$ cat src/rtl/huge_page_tx_wr.sv
// Drains BRAM frames into host huge pages as MWr64 TLPs on the TRN TX interface.
// Optional idle-timeout early page close is enabled by defining HUGE_PAGE_TIMEOUT_EN.
module huge_page_tx_wr #(
  parameter int  HP_BYTES       = 2097152,
  parameter int  SLOT_BYTES     = 128,
  parameter int  TIMEOUT_CYCLES = 1024,
  localparam int MAX_QW         = SLOT_BYTES / 8,
  localparam int OFF_W          = $clog2(HP_BYTES) + 1,
  localparam int LEN_W          = $clog2(MAX_QW + 1)
) (
  input  logic             trn_clk,
  input  logic             reset_n,
  output logic [63:0]      trn_td,
  output logic [7:0]       trn_trem_n,
  output logic             trn_tsof_n,
  output logic             trn_teof_n,
  output logic             trn_tsrc_rdy_n,
  output logic             trn_tsrc_dsc_n,
  input  logic             trn_tdst_rdy_n,
  input  logic [3:0]       trn_tbuf_av,
  input  logic [15:0]      cfg_completer_id,
  input  logic [63:0]      huge_page_addr_1,
  input  logic [63:0]      huge_page_addr_2,
  input  logic             huge_page_to_hw_1,
  input  logic             huge_page_to_hw_2,
  output logic             huge_page_to_host_1,
  output logic             huge_page_to_host_2,
  input  logic             frame_rdy,
  input  logic [4:0]       frame_len_qw,
  output logic             frame_done,
  output logic [8:0]       rd_addr,
  input  logic [63:0]      rd_data,
  output logic [OFF_W-1:0] page_fill_bytes
);

  typedef enum logic [2:0] {IDLE, WAIT_PAGE, HDR0, HDR1, DATA, ADV, CLOSE} state_t;

  state_t           state_q, state_d;
  logic             page_q, page_d;
  logic [OFF_W-1:0] offset_q, offset_d, fill_q, fill_d;
  logic [8:0]       base_q, base_d, idx_q, idx_d;
  logic [LEN_W-1:0] len_q, len_d, beat_q, beat_d, len_eff;
  logic             done_q, done_d, host1_q, host1_d, host2_q, host2_d;
  logic             page_owned, out_vld, accept, last_beat;
  logic [63:0]      host_addr;
  logic [9:0]       len_dw;
  logic [4:0]       unused_bits;

  function automatic logic [31:0] bswap32(input logic [31:0] w);
    return {w[7:0], w[15:8], w[23:16], w[31:24]};
  endfunction

  assign page_owned  = page_q ? huge_page_to_hw_2 : huge_page_to_hw_1;
  assign host_addr   = (page_q ? huge_page_addr_2 : huge_page_addr_1) + 64'(offset_q);
  assign out_vld     = (state_q == HDR0) || (state_q == HDR1) || (state_q == DATA);
  assign accept      = out_vld && !trn_tdst_rdy_n;
  assign last_beat   = (beat_q == len_q - LEN_W'(1));
  assign len_dw      = 10'({len_q, 1'b0});
  assign len_eff     = (frame_len_qw == 5'd0 || 32'(frame_len_qw) > MAX_QW) ?
                       LEN_W'(MAX_QW) : LEN_W'(frame_len_qw);
  assign unused_bits = {trn_tbuf_av[3:2], trn_tbuf_av[0], host_addr[1:0]};

  assign trn_trem_n          = 8'h00;
  assign trn_tsrc_dsc_n      = 1'b1;
  assign trn_tsrc_rdy_n      = !out_vld;
  assign frame_done          = done_q;
  assign huge_page_to_host_1 = host1_q;
  assign huge_page_to_host_2 = host2_q;
  assign page_fill_bytes     = fill_q;
  // rd_addr presents the next index, so rd_data always holds the word at idx_q
  // and a stalled beat simply keeps re-reading the same address.
  assign rd_addr             = idx_d;

`ifdef HUGE_PAGE_TIMEOUT_EN
  localparam int TO_W = $clog2(TIMEOUT_CYCLES + 1);
  logic [TO_W-1:0] idle_cnt_q, idle_cnt_d;
`endif

  always_comb begin
    trn_td     = '0;
    trn_tsof_n = 1'b1;
    trn_teof_n = 1'b1;
    case (state_q)
      HDR0: begin
        trn_tsof_n = 1'b0;
        trn_td     = {1'b0, 2'b11, 5'b00000, 8'h00, 6'h00, len_dw,
                      cfg_completer_id, 8'h00, 4'hF, 4'hF};
      end
      HDR1: trn_td = {host_addr[63:32], host_addr[31:2], 2'b00};
      DATA: begin
        trn_td     = {bswap32(rd_data[31:0]), bswap32(rd_data[63:32])};
        trn_teof_n = !last_beat;
      end
      default: ;
    endcase
  end

  always_comb begin
    state_d  = state_q;
    page_d   = page_q;
    offset_d = offset_q;
    fill_d   = fill_q;
    base_d   = base_q;
    idx_d    = base_q;
    len_d    = len_q;
    beat_d   = beat_q;
    done_d   = 1'b0;
    host1_d  = 1'b0;
    host2_d  = 1'b0;
`ifdef HUGE_PAGE_TIMEOUT_EN
    idle_cnt_d = '0;
`endif
    case (state_q)
      IDLE: begin
        if (frame_rdy) state_d = WAIT_PAGE;
`ifdef HUGE_PAGE_TIMEOUT_EN
        else if (offset_q != '0) begin
          if (idle_cnt_q == TO_W'(TIMEOUT_CYCLES - 1)) state_d = CLOSE;
          else idle_cnt_d = idle_cnt_q + TO_W'(1);
        end
`endif
      end
      WAIT_PAGE: begin
        if (page_owned && trn_tbuf_av[1]) begin
          len_d   = len_eff;
          state_d = HDR0;
        end
      end
      HDR0: if (accept) state_d = HDR1;
      HDR1: begin
        if (accept) begin
          beat_d  = '0;
          state_d = DATA;
        end
      end
      DATA: begin
        idx_d = idx_q;
        if (accept) begin
          idx_d  = idx_q + 9'd1;
          beat_d = beat_q + LEN_W'(1);
          if (last_beat) begin
            done_d  = 1'b1;
            state_d = ADV;
          end
        end
      end
      ADV: begin
        offset_d = offset_q + OFF_W'(SLOT_BYTES);
        base_d   = base_q + 9'(len_q);
        idx_d    = base_d;
        state_d  = (offset_d == OFF_W'(HP_BYTES)) ? CLOSE : IDLE;
      end
      CLOSE: begin
        fill_d   = offset_q;
        host1_d  = !page_q;
        host2_d  = page_q;
        offset_d = '0;
        page_d   = !page_q;
        state_d  = IDLE;
      end
      default: state_d = IDLE;
    endcase
  end

  always_ff @(posedge trn_clk or negedge reset_n) begin
    if (!reset_n) begin
      state_q  <= IDLE;
      page_q   <= 1'b0;
      offset_q <= '0;
      fill_q   <= '0;
      base_q   <= '0;
      idx_q    <= '0;
      len_q    <= '0;
      beat_q   <= '0;
      done_q   <= 1'b0;
      host1_q  <= 1'b0;
      host2_q  <= 1'b0;
    end else begin
      state_q  <= state_d;
      page_q   <= page_d;
      offset_q <= offset_d;
      fill_q   <= fill_d;
      base_q   <= base_d;
      idx_q    <= idx_d;
      len_q    <= len_d;
      beat_q   <= beat_d;
      done_q   <= done_d;
      host1_q  <= host1_d;
      host2_q  <= host2_d;
    end
  end

`ifdef HUGE_PAGE_TIMEOUT_EN
  always_ff @(posedge trn_clk or negedge reset_n) begin
    if (!reset_n) idle_cnt_q <= '0;
    else          idle_cnt_q <= idle_cnt_d;
  end
`endif

endmodule
$ cat config.mk
export PLATFORM = asap7
export DESIGN_NAME = huge_page_tx_wr
export DESIGN_NICKNAME = d
export VERILOG_FILES = /design/src/rtl/huge_page_tx_wr.sv
export SDC_FILE = /design/constraint.sdc
export NUM_CORES = 1
export LEC_CHECK = 0
export ABC_CLOCK_PERIOD_IN_PS = 1340
export BUFFER_PORTS_ARGS = -buffer_cell BUFx2_ASAP7_75t_R
export CAP_MARGIN = 40
export CELL_PAD_IN_SITES_DETAIL_PLACEMENT = 0
export CELL_PAD_IN_SITES_GLOBAL_PLACEMENT = 1
export CORE_MARGIN = 1
export CORE_UTILIZATION = 42
export CORNER = TC
export CTS_CLUSTER_SIZE = 30
export DETAILED_ROUTE_END_ITERATION = 10
export GPL_TIMING_DRIVEN = 1
export PLACE_DENSITY = 0.95
export SLEW_MARGIN = 15
export SYNTH_ARGS = -nofsm -noshare
export SYNTH_HDL_FRONTEND = slang
export SYNTH_SLANG_ARGS = --single-unit
$ cat constraint.sdc
# times in ps, capacitances in fF
create_clock -name trn_clk -period 1340 [get_ports trn_clk]
set_input_delay 67 -clock trn_clk [delete_from_list [all_inputs] [get_ports trn_clk]]
set_output_delay 67 -clock trn_clk [all_outputs]
set_load 1 [all_outputs]
==> results of run 1 <==
==> per-stage QoR <==
stage                     utilization  total power [W]  setup slack (ps)
after global placement         0.5143        0.0004845             699.7
after detailed placement       0.5155        0.0004870             697.4
after floorplan                     -        0.0004054             838.5
after global routing           0.5222        0.0005512             613.3
final                          0.5222        0.0005296             637.0
after CTS                      0.5222        0.0005309             623.9
==> worst min path at each step <==
| stage | slack (ps) | startpoint | endpoint |
|---|---|---|---|
| finish | 23 | reset_n | page_fill_bytes[19]$_DFFE_PN0P_ |
| global route | 21 | reset_n | page_fill_bytes[14]$_DFFE_PN0P_ |
| CTS | 25 | reset_n | page_fill_bytes[19]$_DFFE_PN0P_ |
| detailed placement | 60 | base_q[1]$_DFFE_PN0P_ | idx_q[1]$_DFF_PN0_ |
| global placement | 59 | base_q[1]$_DFFE_PN0P_ | idx_q[1]$_DFF_PN0_ |
| floorplan | 46 | reset_n | base_q[0]$_DFFE_PN0P_ |
==> cell families (layout without fill, tap and decap cells) <==
family                     after synthesis  count (layout)
and+or+nand+nor                        330             330
adders and majority gates               11              11
AOI/OAI and AO/OA                      307             307
buffers and inverters                  142             391
DFF                                     65              65
other                                    2              81
xor gates and xnor gates                75              75
==> power by group through the flow <==
stage,clock [W],combinational (W),sequential (W)
after detailed placement,0,0.000389,0.0000976
after CTS,0.0000437,0.000391,0.0000961
final,0.0000435,0.000390,0.0000962
after global placement,0,0.000387,0.0000973
after global routing,0.0000453,0.000408,0.0000978
after floorplan,0,0.000315,0.0000907
==> cell usage in the layout (no fill, tap or decap), types with 9 or more instances in the layout <==
cell type    count
AND4x1          22
OA211x2         11
NAND2x1         40
TIEHIx1         66
AO222x2         17
OA21x2          59
AO21x1          97
XNOR2x2         39
AND2x2         105
OR3x1           29
INVx1           56
XOR2x2          29
OR4x1            9
DFFASRHQNx1     65
BUFx2          309
TIELOx1         15
NOR2x1          27
AO32x1          45
OAI21x1         18
BUFx4            9
AND3x1          52
AOI21x1         27
OR2x2           27
AO221x1         12
==> area by class of cell <==
type | instances | area (um^2) | share of cell area
inverter | 58 | 2.566 | 0.01860
multi-input combinational | 723 | 78.48 | 0.5689
timing repair buffer | 317 | 23.46 | 0.1700
sequential | 65 | 24.64 | 0.1786
tap | 120 | 3.499 | 0.02536
clock inverter | 5 | 0.4374 | 0.003171
tie | 81 | 3.543 | 0.02568
clock buffer | 11 | 1.327 | 0.009617
==> cells in the mapped netlist, drive strengths merged (31+ instances only) <==
master,n,area [um^2]
AO21,98,8.588
OR3,31,2.741
AO32,45,5.249
OA21,59,6.022
AND2,106,9.331
XNOR2,39,6.255
BUF,84,6.634
AND3,52,4.549
INV,58,2.566
DFFASRHQN,65,24.64
XOR2,36,5.876
NAND2,41,3.645
==> state kept, by name, summed over array words and instances (netlist names) <==
signal and cells:
base_q 9, beat_q 5, frame_done 1, huge_page_to_host_1 1
huge_page_to_host_2 1, idx_q 9, len_q 5, offset_q 15
page_fill_bytes 15, page_q 1, state_q 3
==> critical path: stages (launching register included) <==
cell         delay, ps
DFFASRHQNx1         67
INVx2               31
BUFx3               72
AOI21x1             69
OA22x2              49
AO211x2             28
AO21x1              26
AO221x1             39
NAND2x2             38
AND5x1              51
XOR2x2              29
AO222x2             41
BUFx2               21
==> metal layers <==
metal / global-route usage / share of wire / vias to the layer above
M1: - / - / 3899
M2: 0.2579 / 0.36 / 5554
M3: 0.2178 / 0.45 / 788
M4: 0.04078 / 0.12 / 231
M5: 0.04497 / 0.069 / 0
M6: 0 / 0 / 0
M7: 0 / 0 / -
==> results.cfg, run 1 <==
[setup_path]
path_class = reg2out
crit_end = trn_td[31]
ff2ff_path_depth = 10
critPathMaxFanout = 65
cp_data_required_time_ps = 1273
cp-end-kind = output port
start_kind = flop
rr_endpoint = idx_q[8]$_DFF_PN0_
worstPathArrival_ps = 636
timing.rr.start = state_q[1]$_DFFE_PN0P_
reg2reg_slack_ps = 840
cp-startpoint = page_q$_DFFE_PN0P_

[sta]
setup_viol = 0
grt_setup_unrepaired = false
fin_crit_sh = 0.5246
finalMaxSlewViolations = 0
slew_headroom = 0.2930
clock_skew_ps = 4.379
fmax_mhz = 1423
hold-worst-slack_ps = 23.23
worst_pin_slew_ps = 226.2
period_needed_ps = 703.0
setup-tns-final_ps = 0
final_hold_viol_count = 0

[logic_synthesis]
async_flop_share = 1.000
synthesis.area_um2 = 112.4
synthSimpleGateAreaFrac = 0.2680
ys_seq_elements = 65
synth-xor-area-share = 0.1079
synth_compound_area_frac = 0.3075
synthAdderAreaFrac = 0.01479
synth_comb_area_leader = compound AO/OA/AOI/OAI gates
synth_warnings = 1
synth_cell_types = 47
ys_seq_area_frac = 0.2192
yosys_most_used_dff = DFFASRHQNx1
syn_avg_cell_area_um2 = 0.1206
netlist_instances = 932

[layout]
n_antenna_cell = 0
syn_to_final_growth_pct = 22.72
drive_gt1_frac = 0.5151
final_area_um2 = 138.0
num-fill-cells = 1516
final_cells = 1380
fin_nets = 1481

[power_and_ir_drop]
powerDensity_nw_per_um2 = 3839
power_frac_seq = 0.182
p_comb_frac = 0.736
internal-power_w = 0.0002931
p_leak_nw = 111.9
p_switching_w = 0.0002365
clockPowerShare = 0.082
p_sw_frac = 0.4465
vdd_drop_max_mv = 1.631

[routing]
drt-pass1-iter-count = 4
routedLengthm2_um = 1192
m4_length_um = 405
drc = 0
totalWireLength_um = 3324
via_count = 10472
wire_per_inst_um = 2.409
drt_iter0_drc = 237
routed_via_density = 7.588
wl_m3_um = 1497
ant_nets = 0

[clock_network]
postCtsHoldBufs = 0
cts.clk_slew.worst_paths_ps = 26
clock_latency_ps = 64
numCtsBuffers = 9
cts-root-buf = BUFx4
cts_setup_buffers = 0
cts_sinks = 65
cts_tree = built
cts_resized = 0
clk_path_buf_depth = 2
htree_levels = 3

[job]
cap_violations = 0

[global_route]
grt_pass1_vias = 9733
grt_max_degree = 71
grt_pass1_wl_um = 4998
grt_usage = 0.1141
overflow = 0

[placement]
gp_congestion = 0.5742
hpwl_um = 2644
port_buffers = 309
dp.cells = 1364
dpl_cell_area_um2 = 136.2

[hold_path]
hold_class = in2async

[floorplan]
rows = 60
start_util = 0.4255
ios = 333
die_w_um = 18.36
coreArea_um2 = 264.2
die_area_um2 = 337.1
fp.dieH_um = 18.36

[outcome]
status = completed
Note: power is estimated with default switching activity, not from simulation.
==> inputs of run 2 (changes only) <==
--- a/config.mk
+++ b/config.mk
@@ -5,18 +5,18 @@
 export SDC_FILE = /design/constraint.sdc
 export NUM_CORES = 1
 export LEC_CHECK = 0
-export ABC_CLOCK_PERIOD_IN_PS = 1340
+export ABC_CLOCK_PERIOD_IN_PS = 620
 export BUFFER_PORTS_ARGS = -buffer_cell BUFx2_ASAP7_75t_R
 export CAP_MARGIN = 40
 export CELL_PAD_IN_SITES_DETAIL_PLACEMENT = 0
 export CELL_PAD_IN_SITES_GLOBAL_PLACEMENT = 1
 export CORE_MARGIN = 1
-export CORE_UTILIZATION = 42
+export CORE_UTILIZATION = 35
 export CORNER = TC
 export CTS_CLUSTER_SIZE = 30
 export DETAILED_ROUTE_END_ITERATION = 10
 export GPL_TIMING_DRIVEN = 1
-export PLACE_DENSITY = 0.95
+export PLACE_DENSITY = 0.86
 export SLEW_MARGIN = 15
 export SYNTH_ARGS = -nofsm -noshare
 export SYNTH_HDL_FRONTEND = slang
==> constraint.sdc (replaced) <==
# times in ps, capacitances in fF
create_clock -name trn_clk -period 620 [get_ports trn_clk]
set_input_delay 31 -clock trn_clk [delete_from_list [all_inputs] [get_ports trn_clk]]
set_output_delay 31 -clock trn_clk [all_outputs]
set_load 1 [all_outputs]
==> results.cfg, run 2 (same netlist as run 1, synthesis figures left out) <==
[outcome]
status = completed

[global_route]
overflow = 0
grt_max_degree = 71
grt_usage = 0.1050
grt_pass1_wl_um = 5215
grt_pass1_vias = 9839

[routing]
totalWireLength_um = 3610
drt_iter0_drc = 280
wl_m3_um = 1605
routed_via_density = 7.546
routedLengthm2_um = 1305
drc = 0
wire_per_inst_um = 2.555
ant_nets = 0
m4_length_um = 454
via_count = 10662
drt-pass1-iter-count = 4

[layout]
layout_commonest_cell = BUFx2
n_antenna_cell = 0
drive_gt1_frac = 0.5238
num-fill-cells = 1777
final_cells = 1413
final_cell_mix = 315 x BUFx2, 104 x AND2x2, 97 x AO21x1
ff_latch_area_um2 = 24.64
multi_input_area_um2 = 78.70
syn_to_final_growth_pct = 24.77
fin_nets = 1502

[sta]
period_needed_ps = 602.6
worst_slack_ps = 17.39
finalMaxSlewViolations = 0
grt_setup_unrepaired = false
clock_skew_ps = 4.530
worst_pin_slew_ps = 229.3
setup_viol = 0
slew_headroom = 0.2835
hold-worst-slack_ps = 11.98
fin_crit_sh = 0.9720
fmax_mhz = 1659
setup-tns-final_ps = 0
final_hold_viol_count = 0

[power_and_ir_drop]
p_leak_nw = 114.9
powerDensity_nw_per_um2 = 8345
vdd_drop_max_mv = 2.072
power_w = 0.001170

[floorplan]
die_w_um = 19.92
ios = 333
rows = 66
start_util = 0.3529
fp.dieH_um = 19.92
coreArea_um2 = 318.5
die_area_um2 = 396.8

[placement]
port_buffers = 309
dp.cells = 1380
pre_cts_slack_ps = 66.31
gp_congestion = 0.6149
hpwl_um = 2809

[setup_path]
start_kind = flop
cp-end-kind = output port
cp_data_required_time_ps = 589
path_class = reg2out
worstPathArrival_ps = 572
critPathMaxFanout = 14

[clock_network]
clk_path_buf_depth = 2
cts.clk_slew.worst_paths_ps = 24
htree_levels = 3
cts_tree = built
cts-root-buf = BUFx4
clock_latency_ps = 64
numCtsBuffers = 9
cts_sinks = 65

[job]
cap_violations = 0

[hold_path]
hold_class = in2reg
[run 2: changes by cell type in the layout (fill, tap and decap cells not counted), sizes merged]
cell   change
NAND2      +1
BUF       +20
[run 2: cell type report]
class	count	share of cell area
inverters	58	0.01850
repair buffers	337	0.1795
multi-input cells	724	0.5611
well taps	132	0.02744
clock inverters	5	0.003222
clock buffers	11	0.009252
tie cells	81	0.02526
flip-flops and latches	65	0.1757
[run 2: worst max-delay path: stages, from the launching register on]
cell and delay (ps):
DFFASRHQNx1 83, BUFx12 41, AND2x2 25, AOI21x1 25, XNOR2x2 48, OR4x1 39
AO21x1 27, AO221x2 46, NAND2x2 28, AND5x1 46, XOR2x2 30, AO222x2 42
BUFx2 22
[run 2: worst paths after layout]
check | start | to | slack, ps | cells past startpoint
max in group asynchronous | reset_n | offset_q[12]$_DFFE_PN0P_ | 560 | 3
hold / removal | trn_tdst_rdy_n | beat_q[4]$_DFFE_PN0P_ | 12 | 2
setup / recovery | page_q$_DFFE_PN0P_ | trn_td[31] | 17 | 12
min in group asynchronous | reset_n | page_fill_bytes[20]$_DFFE_PN0P_ | 13 | 3
hold reg to reg | base_q[1]$_DFFE_PN0P_ | idx_q[1]$_DFF_PN0_ | 56 | 1
setup reg to reg | state_q[2]$_DFFE_PN0P_ | idx_q[8]$_DFF_PN0_ | 146 | 10
[run 2: layer usage]
layer	part of all wire	global-route usage
M2	0.36	0.2340
M3	0.44	0.1991
M4	0.13	0.04153
M5	0.067	0.04063
M6	0.00083	0
M7	0	0
[run 2: where the power goes]
part	leakage, nW	switching (W)	internal (W)	total, W
registers	10.3	0.0000455	0.000161	0.000206
clock network	2.16	0.0000505	0.0000423	0.0000928
logic	102	0.000428	0.000443	0.000871
total	115	0.000524	0.000646	0.00117
[run 2: what timing repair did]
| action | 4_1_cts | 5_1_grt |
|---|---|---|
| setup buffers | 4 | 4 |
| pin swaps | 1 | 1 |
| cloned | 0 | 3 |
| setup endpoints to repair | 3 | 15 |
| endpoints found under the hold margin | 23 | 1 |
| resized for setup | 0 | 8 |
| hold buffers | 5 | 1 |
[run 2: metrics by stage]
| stage | area [um^2] | util |
|---|---|---|
| global route | 140.3 | 0.4404 |
| global placement | 136.8 | 0.4294 |
| detailed placement | 136.8 | 0.4294 |
| finish | 140.3 | 0.4404 |
| CTS | 139.3 | 0.4373 |
| floorplan | 115.9 | - |
